## src/rtl/cpu_pipe_pkg.sv

```systemverilog
// rtl/cpu_pipe_pkg.sv - shared stage payload layouts, widths and control-bit indices
package cpu_pipe_pkg;

    localparam int XLEN       = 64;
    localparam int INSTR_W    = 32;
    localparam int REG_ADDR_W = 5;

    // Control-bus bit positions; an all-zero control word is a NOP
    localparam int CTRL_REGWRITE = 0;
    localparam int CTRL_MEMREAD  = 1;
    localparam int CTRL_MEMWRITE = 2;
    localparam int CTRL_MEMREG   = 3;
    localparam int CTRL_BRANCH   = 4;
    localparam int CTRL_JUMP     = 5;

    // Payload layouts as concatenated by each producing stage
    typedef struct packed {
        logic [XLEN-1:0]    pc;
        logic [INSTR_W-1:0] instr;
    } if_id_t;

    typedef struct packed {
        logic [XLEN-1:0]       pc;
        logic [XLEN-1:0]       rs1_val;
        logic [XLEN-1:0]       rs2_val;
        logic [XLEN-1:0]       imm;
        logic [REG_ADDR_W-1:0] rd;
    } id_ex_t;

    typedef struct packed {
        logic [XLEN-1:0]       alu_result;
        logic [XLEN-1:0]       store_data;
        logic [XLEN-1:0]       branch_target;
        logic [REG_ADDR_W-1:0] rd;
    } ex_mem_t;

    typedef struct packed {
        logic [XLEN-1:0]       alu_result;
        logic [XLEN-1:0]       load_data;
        logic [REG_ADDR_W-1:0] rd;
    } mem_wb_t;

    localparam int IF_ID_W  = $bits(if_id_t);
    localparam int ID_EX_W  = $bits(id_ex_t);
    localparam int EX_MEM_W = $bits(ex_mem_t);
    localparam int MEM_WB_W = $bits(mem_wb_t);

    // Later stages only carry the control bits they still need to act on
    localparam int IF_ID_CTRL_W  = 1;
    localparam int ID_EX_CTRL_W  = 8;
    localparam int EX_MEM_CTRL_W = CTRL_JUMP + 1;
    localparam int MEM_WB_CTRL_W = CTRL_MEMREG + 1;

endpackage

```

## src/rtl/pipe_stall_counter.sv

```systemverilog
// rtl/pipe_stall_counter.sv - saturating stall-cycle counter with enable
module pipe_stall_counter #(
    parameter int CNT_W = 32
) (
    input  logic             clk,
    input  logic             reset_n,
    input  logic             en,
    output logic [CNT_W-1:0] count
);

    localparam logic [CNT_W-1:0] CNT_MAX = '1;
    localparam logic [CNT_W-1:0] CNT_ONE = CNT_W'(1);

    // Count enabled cycles, holding at all-ones instead of wrapping
    always_ff @(posedge clk or negedge reset_n) begin
        if (!reset_n) begin
            count <= '0;
        end else if (en && (count != CNT_MAX)) begin
            count <= count + CNT_ONE;
        end
    end

endmodule

```

## src/rtl/pipe_stage_reg.sv

```systemverilog
// rtl/pipe_stage_reg.sv - valid/ready pipeline-stage register with flush, skid buffer and stall counter
module pipe_stage_reg #(
    parameter int DATA_W = 64,
    parameter int CTRL_W = 8,
    parameter int SKID   = 1,
    parameter int CNT_W  = 32
) (
    input  logic              clk,
    input  logic              reset_n,
    input  logic              in_valid,
    output logic              in_ready,
    input  logic [DATA_W-1:0] in_data,
    input  logic [CTRL_W-1:0] in_ctrl,
    output logic              out_valid,
    input  logic              out_ready,
    output logic [DATA_W-1:0] out_data,
    output logic [CTRL_W-1:0] out_ctrl,
    input  logic              flush,
    output logic [CNT_W-1:0]  stall_cnt
);

    import cpu_pipe_pkg::*;

    // Main entry always drives the outputs
    logic              main_valid;
    logic [DATA_W-1:0] main_data;
    logic [CTRL_W-1:0] main_ctrl;

    logic accept;
    logic emit;

    assign accept = in_valid && in_ready;
    assign emit   = main_valid && out_ready;

    generate
        if (SKID != 0) begin : g_skid
            logic              skid_valid;
            logic [DATA_W-1:0] skid_data;
            logic [CTRL_W-1:0] skid_ctrl;

            // Ready depends only on registered state, breaking the out_ready -> in_ready path
            assign in_ready = !skid_valid;

            // Two-entry occupancy: skid refills main on emit, otherwise new data lands in main or skid
            always_ff @(posedge clk or negedge reset_n) begin
                if (!reset_n) begin
                    main_valid <= 1'b0;
                    main_data  <= '0;
                    main_ctrl  <= '0;
                    skid_valid <= 1'b0;
                    skid_data  <= '0;
                    skid_ctrl  <= '0;
                end else if (flush) begin
                    main_valid <= 1'b0;
                    main_ctrl  <= '0;
                    skid_valid <= 1'b0;
                    skid_ctrl  <= '0;
                end else if (emit && skid_valid) begin
                    main_valid <= 1'b1;
                    main_data  <= skid_data;
                    main_ctrl  <= skid_ctrl;
                    skid_valid <= 1'b0;
                end else if (accept && (!main_valid || emit)) begin
                    main_valid <= 1'b1;
                    main_data  <= in_data;
                    main_ctrl  <= in_ctrl;
                end else if (accept) begin
                    skid_valid <= 1'b1;
                    skid_data  <= in_data;
                    skid_ctrl  <= in_ctrl;
                end else if (emit) begin
                    main_valid <= 1'b0;
                end
            end
        end else begin : g_single
            // Single register can refill in the same cycle it drains
            assign in_ready = !main_valid || out_ready;

            // One-entry occupancy: accept overwrites main, emit alone empties it
            always_ff @(posedge clk or negedge reset_n) begin
                if (!reset_n) begin
                    main_valid <= 1'b0;
                    main_data  <= '0;
                    main_ctrl  <= '0;
                end else if (flush) begin
                    main_valid <= 1'b0;
                    main_ctrl  <= '0;
                end else if (accept) begin
                    main_valid <= 1'b1;
                    main_data  <= in_data;
                    main_ctrl  <= in_ctrl;
                end else if (emit) begin
                    main_valid <= 1'b0;
                end
            end
        end
    endgenerate

    // A bubble must never present write/branch controls downstream
    assign out_valid = main_valid;
    assign out_data  = main_data;
    assign out_ctrl  = main_valid ? main_ctrl : '0;

    pipe_stall_counter #(
        .CNT_W (CNT_W)
    ) u_stall_counter (
        .clk     (clk),
        .reset_n (reset_n),
        .en      (main_valid && !out_ready),
        .count   (stall_cnt)
    );

endmodule

```

## config.mk

```make
export PLATFORM = asap7
export DESIGN_NAME = pipe_stage_reg
export DESIGN_NICKNAME = d
export VERILOG_FILES = /design/src/rtl/cpu_pipe_pkg.sv /design/src/rtl/pipe_stall_counter.sv /design/src/rtl/pipe_stage_reg.sv
export SDC_FILE = /design/constraint.sdc
export NUM_CORES = 1
export LEC_CHECK = 0
export ABC_AREA = 1
export BUFFER_PORTS_ARGS = -buffer_cell BUFx2_ASAP7_75t_R
export CAP_MARGIN = 10
export CELL_PAD_IN_SITES_DETAIL_PLACEMENT = 0
export CELL_PAD_IN_SITES_GLOBAL_PLACEMENT = 1
export CORE_MARGIN = 2.5
export CORE_UTILIZATION = 40
export CORNER = TC
export CTS_BUF_LIST = BUFx4_ASAP7_75t_R
export DETAILED_ROUTE_END_ITERATION = 12
export MAX_ROUTING_LAYER = M5
export PLACE_DENSITY_LB_ADDON = 0.1
export SYNTH_ARGS = -nofsm -noshare
export SYNTH_HDL_FRONTEND = slang
export SYNTH_SLANG_ARGS = --single-unit
```

## constraint.sdc

```tcl
# times in ps, capacitances in fF
create_clock -name clk -period 301 [get_ports clk]
set_input_delay 30.1 -clock clk [delete_from_list [all_inputs] [get_ports clk]]
set_output_delay 30.1 -clock clk [all_outputs]
set_load 1 [all_outputs]
```

======== Word level (Yosys, flattened, before mapping) ========
Index checks and enable logic that the tools add are counted.
operators by class
  muxes and demuxes ....................... 19
  reductions and logical operators ........ 20
  equal/unequal tests ..................... 5
  bitwise gates (word level) .............. 3
  $add $sub $neg .......................... 1
operators with widths
  operator               number
  $mux 64                2
  $mux 8                 8
  $add 32x1->32 const B  1
  $ne 32x32->1 const B   1
  $mux 1                 9
  $logic_and 1x1->1      6
  $reduce_and 2->1       3
  $reduce_bool 3->1      2
  $ne 2x2->1 const B     2
  $ne 4x2->1 const B     1
  $reduce_and 4->1       1
  $reduce_bool 2->1      2
  $reduce_bool 4->1      1
  $logic_not 1->1        3
  $ne 3x3->1 const B     1
  $not 1->1              3
  $reduce_and 3->1       1
  $logic_or 1x1->1       1
storage, ports and cells
  output and inout port bits .............. 106
  logic and storage cells ................. 55
  flip-flop bits (word level) ............. 178
  input bits .............................. 77

======== Longest topological paths before layout ========
  word-level depth ........................ 6
  mapped depth ............................ 10

======== Modules after synthesis ========
From an unflattened synthesis, not the netlist that was laid out.
second synthesis, totals
  cells, all modules ...................... 1332
  area total of the unflattened synthesis .. 181.346 sq um
modules (own cells, without submodules)
  module              sequential area each (sq um)  times used  area an instance (sq um)  cells each
  pipe_stage_reg      55.346                        1           143.861                   1038
  pipe_stall_counter  12.131                        1           37.485                    294

======== Worst setup path before layout ========
Ideal clock, no wire load.
  path kind ............................... register to register
  start point ............................. register u_stall_counter.count[21]
  end point ............................... register u_stall_counter.count[5]
  data arrival time ....................... 283.6 ps
  stages on the path, launching flop included .. 10
  setup time .............................. 18.9 ps
  slack ................................... -1.5 ps
  clock period less this slack ............ 302.5 ps
  cell sequence ........................... DFFASRHQNx1 -> NOR2x1 -> NAND2x1 -> NOR2x1 -> NAND2x1 -> INVx1 -> NAND2x1 -> BUFx6f -> NAND2x1 -> XOR2x2
between the ends
  longest elaborated chain between the ends .. 2
RTL lines
  element                 RTL line                  source
  start, declared         pipe_stall_counter.sv:8   output logic [CNT_W-1:0] count
  start signal, assigned  pipe_stall_counter.sv:19  count <= count + CNT_ONE;
  $ne 32x32->1            pipe_stall_counter.sv:18  end else if (en && (count != CNT_MAX)) begin
  $logic_and 1x1->1       pipe_stall_counter.sv:18
Every way passes these cells.
A chain may end at the register's enable or synchronous reset.

======== Worst setup path after layout ========
  start point ............................. register main_valid, in the netlist out_valid
  end point ............................... register main_data[31], in the netlist out_data[31]
between the ends
  longest elaborated chain between the ends .. 5
  elaborated cells between the ends (all ways) .. 8
  those cells by class .................... mux: 1; reduce/logical: 7
RTL lines
  element                                                      RTL line                                    source
  start, declared                                              pipe_stage_reg.sv:25                        logic main_valid;
  start signal, assigned                                       pipe_stage_reg.sv:47                        main_valid <= 1'b0;
  start signal, assigned                                       pipe_stage_reg.sv:54                        main_valid <= 1'b0;
  start signal, assigned                                       pipe_stage_reg.sv:59                        main_valid <= 1'b1;
  $logic_not 1->1 / $logic_and 1x1->1 (equally long branches)  pipe_stage_reg.sv:63, pipe_stage_reg.sv:33
  $logic_or 1x1->1                                             pipe_stage_reg.sv:63                        end else if (accept && (!main_valid || emit)) begin
  $logic_and 1x1->1                                            pipe_stage_reg.sv:63
  $reduce_bool 2->1 (no source line)                           n/a
  $reduce_and 2->1 (no source line)                            n/a
  end signal, assigned                                         pipe_stage_reg.sv:60                        main_data <= skid_data;
  end signal, assigned                                         pipe_stage_reg.sv:65                        main_data <= in_data;
  end, declared                                                pipe_stage_reg.sv:26                        logic [DATA_W-1:0] main_data;
Several ways; a longest one is shown, not always the timed one.

==> impl_results.md <==
* # setup viols final at 0
* Number of buffers inserted by port buffering at 182
* Worst path max stage delay at 81 ps
* Initial Utilization at 0.407
* Normalized max-slew margin at 0.507
* Maxcap violations at 0
* Placement Setup Slack at -23.0 ps
* Initial drt markers at 151
* Routed wire per std cell at a little over 2 µm
* Synth Instances at 1047
* Crit path launch: out_valid
* Worst setup SP type: flip-flop
* Fill cell count at 2066
* Vias/cell at 6.14
* GRT Total Usage at 0.0980
* Setup CP Type: flip-flop to flip-flop
* Seq/Total Area, Yosys at 0.473
* Syn Area/Cell at between 0.1 and 0.15 µm²
* R2R setup slack at 8 ps
* Asr flop ratio synth at 1.00
* Synth Warn # at 1
* Yosys cell types at 26
* Syn-to-layout area delta at 30.1%
* Depth of the CTS H-tree at 4
* Placed inst area at 169 µm²
* Final Util at 0.529
* Critical Path End: out_data[31]
* ANT cells at 0
* # IOs at 183
* Highest metal used: M5
* Critical Path End Type: flip-flop
* Worst EP arrival at 353 ps
* Largest net degree at the start of global routing at 79
* Worst reg2reg startpoint: out_valid
* Final ANT Viol Nets at 0
* Routed M3 length at 1640 µm
* Residual DRC at 0
* GR Overflow Total at 0
* NumNets Final at ~1700
* Reg-to-reg critical path endpoint: out_data[31]
* Worst-skew pair later-pin latency at roughly 80 ps
* DR pass1 iterations at 3
* Wl on M2 at ~1500 µm
* Final Max Slew Viols at 0
* Synth Flop Type: DFFASRHQNx1
* Most Frequent Cell on Critical Path: INVx3
* Reg2Reg Depth at 8
* Post-layout instance area at about 190 µm²
* Core area at 351 µm²
* Slowest cell on the critical path: DFFASRHQNx1
* Compound-Gate Fraction of Synth Area at 0.165
* Setup TNS at 0 ps
* Simple logic cell fraction of the synthesized area at 0.243
* Share of post-route cells with drive strength above 1 at 0.383
* CTS Root Cell: BUFx4
* Total CTS buffers at 17
* CP max FO at 11
* Peak VDD IR at 3050 µV
* Worst-path clk slew at between 20 and 30 ps
* LEAKAGE at ~0.14 µW
* Final setup skew at ~6 ps
* Largest family of logic cells by synthesized area: simple AND/OR/NAND/NOR gates
* Worst path cell trace: INVx3, AND3x2, INVx3, AO21x2, BUFx6f, BUFx16f, NAND2x1, OA21x2
* Clock sink count at 178
* Status: completed
* Final Power at 1760 µW
* DP HPWL at 2490 µm
* Row count at 69
* Chip height at around 24 µm
* Pwr per Cell Area at approximately 9500 mW/mm²
* Cell Area, Synth at 143 µm²
* Die area at 571 µm²
* Routed WL at 3640 µm
* Vias at around 11000
* Worst hold path class: input pin to flip-flop
* Vias in the first global route at about 9900
* Worst slew pin tran at approximately 160 ps
* FMAX at ~3400 MHz
* Period utilization at 0.973
* Adder-cell area share of the yosys netlist at 0
* XOR/XNOR share of the synthesized area at 0.0258
* Final hold vios at 0
* Clk buf depth at 2
* Fin worst setup slack at 8.01 ps
* RD Place Congestion at 0.601
* Unrepaired setup endpoints after global routing: no
* FF+latch count, synth at 178
* WP data required at 361 ps
* CTS tree: done
* First-pass GRT wire length at 5430 µm
* Die Wd at ~24 µm
* Routed M4 length at ~390 µm
* Crit path time final at between 200 and 300 ps
==> cells in the final DEF, fill, tap and decap left out, drive strengths merged, types with 5 or more instances in the layout <==
master / synthesis / routed
AND3: 54 / 54
OAI22: 8 / 8
NAND2: 131 / 131
DFFASRHQN: 178 / 178
OAI21: 17 / 17
INV: 167 / 175
AOI21: 6 / 6
AO21: 137 / 138
NAND3: 8 / 8
BUF: 55 / 449
TIEHI: 1 / 178
NOR2: 118 / 118
AO32: 8 / 8
NOR3: 5 / 5
XOR2: 23 / 23
AND2: 62 / 62
OA21: 66 / 66
==> how the worst min path moves through the flow <==
stage | start | endpoint | slack (ps) | cells after the start
3_5_place_dp | reset_n | out_data[18] | 45 | 1
6_report | in_data[60] | g_skid.skid_data[60] | 6 | 4
5_1_grt | in_ctrl[3] | g_skid.skid_ctrl[3] | 0.4 | 4
4_1_cts | in_data[59] | g_skid.skid_data[59] | 0.07 | 4
3_3_place_gp | reset_n | out_data[17] | 45 | 1
2_1_floorplan | reset_n | g_skid.skid_ctrl[0] | 9 | 0
==> worst max-delay path: cells and delay by family (launching register included) <==
kind,cells,cell delay [ps]
flops,1,81
buf+inv,4,74
compound gates,2,63
simple gates,2,50
==> flip-flops by register name, indices dropped and copies added (netlist names) <==
| signal | count |
|---|---|
| main_ctrl | 8 |
| g_skid.skid_valid | 1 |
| u_stall_counter.count | 32 |
| out_data | 64 |
| g_skid.skid_data | 64 |
| out_valid | 1 |
| g_skid.skid_ctrl | 8 |
==> where the power goes <==
part / internal, µW / switching [µW]
sequential: 755 / 79.2
combinational: 293 / 264
clock: 133 / 233
total: 1180 / 576
==> cell usage after synthesis, drive strengths merged, types with 8 or more instances <==
library cell  instances  area (µm²)
DFFASRHQN           178        67.5
INV                 167        7.35
AO21                137        12.0
NAND2               131        11.6
NOR2                118        10.6
OA21                 66        6.74
AND2                 62        5.42
BUF                  55        5.99
AND3                 54        4.72
XOR2                 23        3.69
OAI21                17        1.98
AO32                  8       0.933
NAND3                 8        1.28
OAI22                 8        1.17
==> through the flow <==
stage | hold WS (ps) | std cells
after floorplan | 8.94 | 1224
after global placement | 44.9 | 1556
after detailed placement | 44.8 | 1556
after CTS | 0.0708 | 1738
after global routing | 0.361 | 1765
final | 6.43 | 1765
==> per-layer routing <==
layer / global-route usage / up-vias
M7: - / -
M3: 0.143 / 545
M6: - / 0
M4: 0.0318 / 111
M5: 0.0224 / 0
M2: 0.171 / 5960
M1: - / 4226
==> layout make-up <==
| class | count | area [µm²] | share of cell area |
|---|---|---|---|
| inverter | 167 | 7.38 | 0.0397 |
| sequential | 178 | 67.5 | 0.363 |
| timing repair buffer | 428 | 34.2 | 0.184 |
| clock inverter | 8 | 0.539 | 0.00290 |
| clock buffer | 21 | 2.14 | 0.0115 |
| tie | 178 | 7.79 | 0.0419 |
| tap | 138 | 4.02 | 0.0217 |
| multi-input combinational | 647 | 62.2 | 0.335 |
==> kinds of logic after synthesis <==
logic type | Yosys count
AND/OR/NAND/NOR | 381
AO/OA/AOI/OAI | 242
buffers and inverters | 222
flip-flops | 178
XOR/XNOR | 23
other | 1
==> what timing repair did <==
action / 4_1_cts / 5_1_grt
hold endpoints to repair: 196 / 21
hold buffers: 153 / 19
gates cloned: 0 / 4
pin swaps: 1 / 3
setup buffers: 0 / 4
endpoints found under the setup margin: 10 / 56
Note: power is estimated with default switching activity, not from simulation.
